## src/rtl/stream_deserializer.sv

```systemverilog
// Packs els_p consecutive valid/yumi elements (lane 0 first) into one wide valid/ready word.
// Optional STREAM_DESERIALIZER_FLUSH_EN adds flush_i/count_o to close a partial word early.
module stream_deserializer #(
  parameter int width_p = 10,
  parameter int els_p   = 4,
  localparam int cnt_w  = $clog2(els_p + 1)
) (
  input  logic                       clk_i,
  input  logic                       reset_n_i,
`ifdef STREAM_DESERIALIZER_FLUSH_EN
  input  logic                       flush_i,
  output logic [cnt_w-1:0]           count_o,
`endif
  input  logic                       valid_i,
  input  logic [width_p-1:0]         data_i,
  output logic                       yumi_o,
  output logic                       valid_o,
  output logic [width_p*els_p-1:0]   data_o,
  input  logic                       ready_i
);

  // Handshake: an element moves when yumi_o=1 (yumi_o implies valid_i);
  // a word moves when valid_o & ready_i. valid_o is a pure register.
  logic [els_p-1:0][width_p-1:0] lanes_q, lanes_d;
  logic [cnt_w-1:0]              count_q, count_d, wr_idx;
  logic                          closed_q, closed_d;
  logic                          hs, full, flush_close;

  always_comb begin
    hs          = closed_q & ready_i;
    yumi_o      = reset_n_i & valid_i & (~closed_q | ready_i);
    wr_idx      = hs ? '0 : count_q;
    count_d     = count_q;
    flush_close = 1'b0;

    if (hs && yumi_o)  count_d = cnt_w'(1);
    else if (hs)       count_d = '0;
    else if (yumi_o)   count_d = count_q + cnt_w'(1);

    full = (count_d == cnt_w'(els_p));
`ifdef STREAM_DESERIALIZER_FLUSH_EN
    // Flush only closes a word that will hold at least one element.
    flush_close = flush_i & ~closed_q & ((count_q != '0) | yumi_o);
`endif
    closed_d = (closed_q & ~hs) | full | flush_close;

    // After a handoff every lane not refilled this cycle reads back as 0.
    for (int k = 0; k < els_p; k++) begin
      lanes_d[k] = lanes_q[k];
      if (yumi_o && (wr_idx == cnt_w'(k))) lanes_d[k] = data_i;
      else if (hs)                         lanes_d[k] = '0;
    end
  end

  always_ff @(posedge clk_i or negedge reset_n_i) begin
    if (!reset_n_i) begin
      lanes_q  <= '0;
      count_q  <= '0;
      closed_q <= 1'b0;
    end else begin
      lanes_q  <= lanes_d;
      count_q  <= count_d;
      closed_q <= closed_d;
    end
  end

  assign valid_o = closed_q;
  assign data_o  = lanes_q;
`ifdef STREAM_DESERIALIZER_FLUSH_EN
  assign count_o = count_q;
`endif

endmodule
```

## config.mk

```make
export PLATFORM = asap7
export DESIGN_NAME = stream_deserializer
export DESIGN_NICKNAME = d
export VERILOG_FILES = /design/src/rtl/stream_deserializer.sv
export SDC_FILE = /design/constraint.sdc
export NUM_CORES = 1
export LEC_CHECK = 0
export ABC_AREA = 1
export ABC_CLOCK_PERIOD_IN_PS = 180
export BUFFER_PORTS_ARGS = -buffer_cell BUFx2_ASAP7_75t_R
export CAP_MARGIN = 20
export CORE_MARGIN = 1.5
export CORE_UTILIZATION = 40
export CORNER = BC
export DETAILED_ROUTE_END_ITERATION = 8
export GPL_TIMING_DRIVEN = 0
export HOLD_SLACK_MARGIN = 10.0
export PLACE_DENSITY = 0.75
export SYNTH_ARGS = -nofsm -noshare
export SYNTH_HDL_FRONTEND = slang
export SYNTH_SLANG_ARGS = --single-unit
```

## constraint.sdc

```tcl
# times in ps, capacitances in fF
create_clock -name clk_i -period 180 [get_ports clk_i]
set_clock_uncertainty 5 [all_clocks]
set_input_delay 9 -clock clk_i [delete_from_list [all_inputs] [get_ports clk_i]]
set_output_delay 9 -clock clk_i [all_outputs]
set_load 2 [all_outputs]
```

# == Word level (Yosys, flattened, before mapping) ==
# Cells that the tools add are included.
# classes
n_addsub,1
n_mul,0
div_mod_pow,0
magnitude_cmp,0
n_eq_ne,4
n_shift,0
mux,9
bitwise_logic,8
n_reduce_logical,10
# ops
cell,count
$mux W10,5
$mux W3,4
$reduce_bool A2 Y1,4
$eq A3 B2 Y1 const B,2
$logic_and A1 B1 Y1,5
$and A1 B1 Y1,4
$add A3 B1 Y3 const B,1
$eq A3 B1 Y1 const B,1
$eq A3 B3 Y1 const B,1
$logic_not A3 Y1,1
$not A1 Y1,2
$or A1 B1 Y1,2
# totals
reg_bits,44
latch_bits,0
mem_bits_rw,0
rom_bits,0
input_bits,14
out_inout_bits,42
word_cells,38
memories,0

# == Depth between registers and ports, before layout ==
# Gate-level depths: netlist of run 1.
# depth
depth_word,8
mapped_depth,7
mapped_depth_nobuf,7

# == Worst setup path after synthesis of run 1 ==
# OpenSTA, ideal clock, no wires.
# synth_path
path_kind,reg-to-reg
from,"reg closed_q, in the netlist valid_o"
to,"reg lanes_q, in the netlist data_o[0]"
arrival_ps,160.4
path_slack_ps,-1.0
path_stages_with_launch,7
synth_period_minus_slack_ps,181.0
cell_sequence,DFFASRHQNx1 > INVx2 > NAND2x1 > AND2x2 > NOR2x2 > NAND2x1 > OAI21x1
# synth_via
elab_chain_len,5
word_cells_on_any_way,9
# synth_rtl
item,line_no,rtl
from (decl),26,"logic closed_q, closed_d;"
from (signal assigned),63,closed_q <= closed_d;
$and A1 B1 Y1 / $not A1 Y1 (equally long branches),"30, 31",
$mux W3 / $or A1 B1 Y1 (equally long branches),"32, 31",
$logic_not A3 Y1 / $and A1 B1 Y1 (equally long branches),"50, 31",
$logic_and A1 B1 Y1,50,if (yumi_o && (wr_idx == cnt_w'(k))) lanes_d[k] = data_i;
$mux W10 / $reduce_bool A2 Y1 (equally long branches),-,
to (signal assigned),61,lanes_q <= lanes_d;
to (decl),24,"logic [els_p-1:0][width_p-1:0] lanes_q, lanes_d;"
# Several ways; a longest one is shown, not always the timed one.
# A chain may end at the register's enable or synchronous reset.

# == Worst setup path after layout of run 1 ==
# layout_path
from,"reg closed_q, in the netlist valid_o"
to,"reg lanes_q, in the netlist data_o[1]"
# The elaborated chain is that of the path after synthesis.

==> results of run 1 <==
[cell usage in the layout, fill, tap and decap left out]
| cell type | instances |
|---|---|
| NAND2x1 | 25 |
| INVx3 | 2 |
| NOR2x2 | 8 |
| XOR2x2 | 1 |
| BUFx6f | 4 |
| INVx2 | 4 |
| BUFx2 | 106 |
| BUFx3 | 18 |
| OAI22x1 | 10 |
| NAND3x1 | 11 |
| INVx1 | 56 |
| NOR2x1 | 2 |
| DFFASRHQNx1 | 44 |
| TIEHIx1 | 44 |
| NAND2x2 | 5 |
| BUFx8 | 1 |
| OAI21x1 | 40 |
| BUFx4f | 1 |
| AOI21x1 | 2 |
| AND2x2 | 2 |
[worst min-delay path, stage by stage]
cell and delay [ps]:
BUFx3 10, BUFx2 13, BUFx2 50
[flip-flops by register name (all words and copies together) (netlist names)]
register  cells
count_q       3
data_o       40
valid_o       1
[area by class of cell]
class | count | area [um^2]
inverter | 60 | 2.71
tap | 64 | 1.87
clock buffer | 8 | 0.685
multi-input combinational | 106 | 12.7
buffer | 1 | 0.117
tie | 44 | 1.92
timing repair buffer | 121 | 9.37
sequential | 44 | 16.7
timing repair inverter | 2 | 0.117
fill | 391 | 30.3
[layer usage]
layer,vias up,GRT usage (%),part of all wire [%]
M6,0,0,0
M2,1331,13.1,34
M4,37,2.16,10
M1,948,-,-
M3,139,13.6,52
M5,0,1.63,3.7
M7,-,0,0
[how the worst max path moves through the flow]
stage                      end  slack [ps]  cells past startpoint
floorplan            data_o[0]           4                      5
global placement    data_o[26]         -52                      6
detailed placement   data_o[1]         -57                      6
CTS                 data_o[20]         0.5                      8
global route         data_o[1]          -7                      8
finish               data_o[1]          -2                      8
[power by group through the flow]
stage / Clock [mW] / Combinational, mW / Sequential [mW]
floorplan: 0 / 0.520 / 0.709
global placement: 0 / 0.757 / 0.723
detailed placement: 0 / 0.765 / 0.727
CTS: 0.194 / 0.871 / 0.713
global route: 0.203 / 0.981 / 0.726
finish: 0.190 / 0.931 / 0.712
[through the flow]
stage               setup slack [ps]  power [mW]  utilization [%]
floorplan                       3.78        1.23                -
global placement               -51.8        1.48             51.5
detailed placement             -57.2        1.49             51.5
CTS                            0.471        1.78             58.8
global route                   -6.56        1.91             60.4
finish                         -2.40        1.83             60.4
[repair_timing]
item | in CTS | in global routing
gates resized for setup | 7 | 7
setup endpoints to repair | 40 | 37
endpoints found under the hold margin | 87 | 0
hold buffers | 45 | 0
setup buffers | 12 | 8
cloned | 3 | 2
pin swaps | 9 | 8
[kinds of logic (layout without fill, tap and decap cells)]
family | count (synthesis) | after routing | synth area share, %
and+or+nand+nor | 51 | 53 | 17.8
xor gates and xnor gates | 1 | 1 | 0.507
other | 1 | 44 | 0.138
AOI/OAI and AO/OA | 52 | 52 | 20.1
DFF | 44 | 44 | 52.8
buffers and inverters | 61 | 192 | 8.72
==> reports/metrics.cfg, run 1 <==
[worst_setup_path]
cp_top_family=simple AND/OR/NAND/NOR gates
cp_slowest_cell=DFFASRHQNx1
reg2reg_depth=8
critPathBufInv=2
crit_path_frequent_cell=NOR2x2
worstPathCellList=BUFx6f -> NOR2x2 -> NOR2x2 -> NAND2x2 -> BUFx3 -> NOR2x2 -> NAND2x1 -> OAI21x1
cp_max_fo=6
max_stage_delay_ps=51
r2r_setup_slack_ps=-2
reg2reg_to=data_o[1]
crit_arrival_ps=213
cp_data_required_time_ps=211
r2r_start=valid_o
cp-startpoint=valid_o
cp-end-kind=register
criticalPathCategory=register to register
cp-start-kind=register

[route]
first_iter_violations=77
via_per_inst=5.46
wl_m2_um=240
route.m4.wl_um=72
first_pass_iters=4
vias=2455
avgRoutedWirePerCell_um=1.56
drc_errors=0
totalWireLength_um=703
ant_nets=0
wl_m3_um=363

[yosys]
synthArstFlopShare_pct=100
synthFlopType=DFFASRHQNx1
synth_top_area_cell=DFFASRHQNx1
netlist_top_cells_area=DFFASRHQNx1 53%, OAI21x1 15%, NAND2x1 8.0%
syn-mean-instance-area_um2=0.151
synth_cells=210
synth.distinct_cells=15
synth_most_common_cell=INVx1
netlist_area_um2=31.6
synth_common_cells=56 x INVx1, 44 x DFFASRHQNx1, 40 x OAI21x1
synth-seq-cells=44
yosysSeqAreaShare_pct=52.8
synth_top_cell_area_share_pct=52.8
ys_warn_count=1

[floorplan]
coreArea_um2=76.5
die-area_um2=141
io_pins=56
die_y_um=11.9
die-width_um=11.9
start_util_pct=41.3
rows=32

[placed_design]
dp_hpwl_um=483
routabilityCongestion=0.507
dp_cells=372
place_area_um2=39.4
io_buffers=55

[grt]
grt_first_pass_wirelength_um=1110
grtUsageTotal_pct=6.27
overflow=0
grt_pass1_vias=2333
grt_start_max_net_pins=45

[job]
max_cap_violations=0

[power]
p_clk_share_pct=10.4
p_per_area_nw_per_um2=39700
vdd.ir_drop.worst_uv=8940
combPwrFrac_pct=50.8
p_leak_nw=21.4
power.switching_uw=785
p_int_mw=1.05
seqPwrFrac_pct=38.8
power_switching_share_pct=42.8

[clocking]
htreeDepth=2
clk_latency_ps=40
cts_sinks=44
cts_buffers=5
clk_pin_slew_ps=28
cts_root_buf=BUFx2
clockBufferDepth=2
cts_tree=done

[sta]
fin_crit_sh_pct=101
setup_viol=13
hold_viol=0
rsz0062_at_grt=true
tns_ps=-17.1
hold_ws_ps=6.87
layout_setup_ws_ps=-2.40
maxSlewHeadroom_pct=49.4
tightestPinTransition_ps=162
slew_viol_final=0
max_clock_freq_mhz=5480
period_needed_ps=182

[cells_and_area]
synthToLayoutAreaGrowth_pct=46.1
finalNonFillerCells=450
finalInstanceArea_um2=46.2
fin_nets=399
drive_gt1_share_pct=39.4
antenna_cells=0

[outcome]
status=finished, violations left
violations=negative setup slack

[hold_path]
hold_path_class=input pin to async pin

No activity file was read; power rests on OpenSTA's default activity.
==> run 2, diff against run 1 <==
--- a/config.mk
+++ b/config.mk
@@ -5,7 +5,7 @@
 export SDC_FILE = /design/constraint.sdc
 export NUM_CORES = 1
 export LEC_CHECK = 0
-export ABC_AREA = 1
+export ABC_AREA = 0
 export ABC_CLOCK_PERIOD_IN_PS = 180
 export BUFFER_PORTS_ARGS = -buffer_cell BUFx2_ASAP7_75t_R
 export CAP_MARGIN = 20
@@ -16,6 +16,7 @@
 export GPL_TIMING_DRIVEN = 0
 export HOLD_SLACK_MARGIN = 10.0
 export PLACE_DENSITY = 0.75
+export SKIP_CTS_REPAIR_TIMING = 1
 export SYNTH_ARGS = -nofsm -noshare
 export SYNTH_HDL_FRONTEND = slang
 export SYNTH_SLANG_ARGS = --single-unit
==> reports/metrics.cfg, run 2 <==
[clocking]
htreeDepth=2  ; unchanged
clk_latency_ps=41  ; about the same
clk_pin_slew_ps=30  ; +2 ps
cts_sinks=44  ; unchanged
cts_root_buf=BUFx2
cts_buffers=5  ; unchanged
cts_tree=done
clockBufferDepth=2  ; unchanged

[placed_design]
dp_cells=364  ; -2.2%
place_worst_setup_slack_ps=-51.3  ; +5.94 ps
routabilityCongestion=0.518  ; +2.1%
dp_hpwl_um=503  ; +4.1%
place_area_um2=38.1  ; -3.3%
io_buffers=55  ; unchanged

[sta]
fin_crit_sh_pct=98.6  ; -2.7 points
layout_setup_ws_ps=2.48  ; +4.88 ps
maxSlewHeadroom_pct=50.8  ; +1.4 points
hold_ws_ps=13.7  ; +6.84 ps
max_clock_freq_mhz=5630  ; +2.7%
slew_viol_final=0  ; unchanged
period_needed_ps=178  ; -4.88 ps
setup_viol=0  ; -13
tns_ps=0  ; +17.1 ps
hold_viol=0  ; unchanged
tightestPinTransition_ps=157  ; -4.58 ps

[yosys]
syn-mean-instance-area_um2=0.149  ; -0.95%
synth.distinct_cells=25  ; +10
synth_top_area_cell=DFFASRHQNx1
synth_xor_area_share_pct=0.527  ; +0.020 points
synth-simple-area-share_pct=10.3  ; -7.5 points
synthArstFlopShare_pct=100  ; unchanged
yosysSeqAreaShare_pct=54.8  ; +2.1 points
synthFlopType=DFFASRHQNx1
netlist_top_cells_area=DFFASRHQNx1 55%, OA21x2 10%, OAI21x1 7.7%
synthAdderAreaFrac_pct=0  ; unchanged
ys_warn_count=1  ; unchanged
netlist_area_um2=30.4  ; -3.8%
synth_common_cells=44 x DFFASRHQNx1, 44 x INVx1, 30 x OA21x2
synth-seq-cells=44  ; unchanged
synth_comb_area_leader=compound AO/OA/AOI/OAI gates
synth_cells=204  ; -2.9%
synth_compound_gate_area_share_pct=23.9  ; +3.8 points
synth_top_cell_area_share_pct=54.8  ; +2.1 points

[worst_setup_path]
cp-end-kind=register
crit_path_end=data_o[34]
criticalPathCategory=register to register
cp-start-kind=register
r2r_setup_slack_ps=2  ; +5 ps
cp_data_required_time_ps=203  ; -8 ps
r2r_start=count_q[0]
crit_arrival_ps=200  ; -13 ps
reg2reg_depth=6  ; -2
cp-startpoint=count_q[0]
cp_max_fo=5  ; -1
reg2reg_to=data_o[34]

[cells_and_area]
regArea_um2=16.7  ; unchanged
antenna_cells=0  ; unchanged
multiInputGateArea_um2=10.7  ; -16%
layout_commonest_cell=BUFx2
synthToLayoutAreaGrowth_pct=42.9
largest_reg_flops=40  ; unchanged
finalNonFillerCells=424  ; -5.8%
drive_gt1_share_pct=49.4  ; +10 points
final_cell_mix=113 x BUFx2, 44 x DFFASRHQNx1, 44 x TIEHIx1
final_core_util_pct=59.7  ; -0.66 points
fin_nets=375  ; -6.0%
fillers=420  ; +7.4%
finalInstanceArea_um2=43.4  ; -5.9%

[route]
ant_nets=0  ; unchanged
drc_errors=0  ; unchanged
totalWireLength_um=730  ; +3.8%
first_pass_iters=4  ; unchanged
vias=2487  ; +1.3%
via_per_inst=5.87  ; +7.5%
first_iter_violations=84  ; +9.1%
avgRoutedWirePerCell_um=1.72  ; +10%

[power]
p_leak_nw=20.9  ; -2.3%
fin_total_pwr_mw=1.90  ; +3.8%
vdd.ir_drop.worst_uv=9690  ; +8.4%
p_per_area_nw_per_um2=43800  ; +10%

[floorplan]
start_util_pct=41.8  ; +0.48 points
die-width_um=11.7  ; -1.4%
die-area_um2=137  ; -2.8%
io_pins=56  ; unchanged
die_y_um=11.7  ; -1.4%
coreArea_um2=72.8  ; -4.9%
rows=31  ; -3.1%

[grt]
grt_start_max_net_pins=48  ; +6.7%
grt_pass1_vias=2026  ; -13%
top_usage_layer=M2
overflow=0  ; unchanged
grtUsageTotal_pct=5.86  ; -0.41 points
grt_use_m2_pct=13.0  ; -0.099 points
grt_first_pass_wirelength_um=1020  ; -8.4%
use_m4_pct=2.31  ; +0.15 points
grt.m3_usage_pct=11.7  ; -1.9 points

[outcome]
status=completed

[hold_path]
hold_path_class=input pin to register

[job]
max_cap_violations=0  ; unchanged

-- run 2: changes by cell type after synthesis, moves of 3 or more --
cell,delta
OA21x2,+30
NAND2x1,-25
OAI21x1,-20
INVx1,-12
NAND3x1,-11
AND2x2,+10
AO32x1,+10
OAI22x1,-10
BUFx2,+8
NOR2x1,+7
NOR2x2,-5
INVx2,-3
OA211x2,+3
OR5x1,+3
-- run 2: cells by family (layout without fill, tap and decap cells) --
| kind of cell | count (synthesis) | in the layout |
|---|---|---|
| xor gates and xnor gates | 1 | 1 |
| AOI/OAI and AO/OA | 66 | 66 |
| other | 1 | 44 |
| buffers and inverters | 58 | 173 |
| and+or+nand+nor | 34 | 34 |
| DFF | 44 | 44 |
-- run 2: report_power, final --
group	total, mW	internal, mW	switching [mW]
combinational	0.946	0.510	0.436
sequential	0.700	0.578	0.123
clock	0.257	0.138	0.119
total	1.90	1.23	0.678
-- run 2: layer usage --
metal,wire length (um),vias to the layer above
M7,0,-
M6,0,0
M5,24,0
M4,79,36
M3,379,176
M2,246,1344
M1,-,931
-- run 2: worst min-delay path by stage --
stage,cells past startpoint,startpoint,endpoint
finish,5,ready_i,data_o[9]
global route,5,ready_i,data_o[9]
CTS,2,data_i[1],data_o[1]
detailed placement,2,data_i[4],data_o[4]
global placement,2,data_i[4],data_o[4]
floorplan,0,reset_n_i,count_q[0]
-- run 2: area by class of cell --
| type | instances | share of cell area (%) |
|---|---|---|
| plain buffers | 12 | 2.92 |
| clock buffers | 8 | 2.32 |
| inverters | 45 | 4.63 |
| multi-input cells | 101 | 24.7 |
| flip-flops and latches | 44 | 38.4 |
| well taps | 62 | 4.16 |
| tie cells | 44 | 4.43 |
| repair buffers | 108 | 18.5 |
-- run 2: worst max-delay path, stage by stage, from the launching register on --
cell and delay, ps:
DFFASRHQNx1 58, BUFx3 22, NOR2x2 9, AND3x4 25, BUFx6f 15, AND2x2 14
OA21x2 15
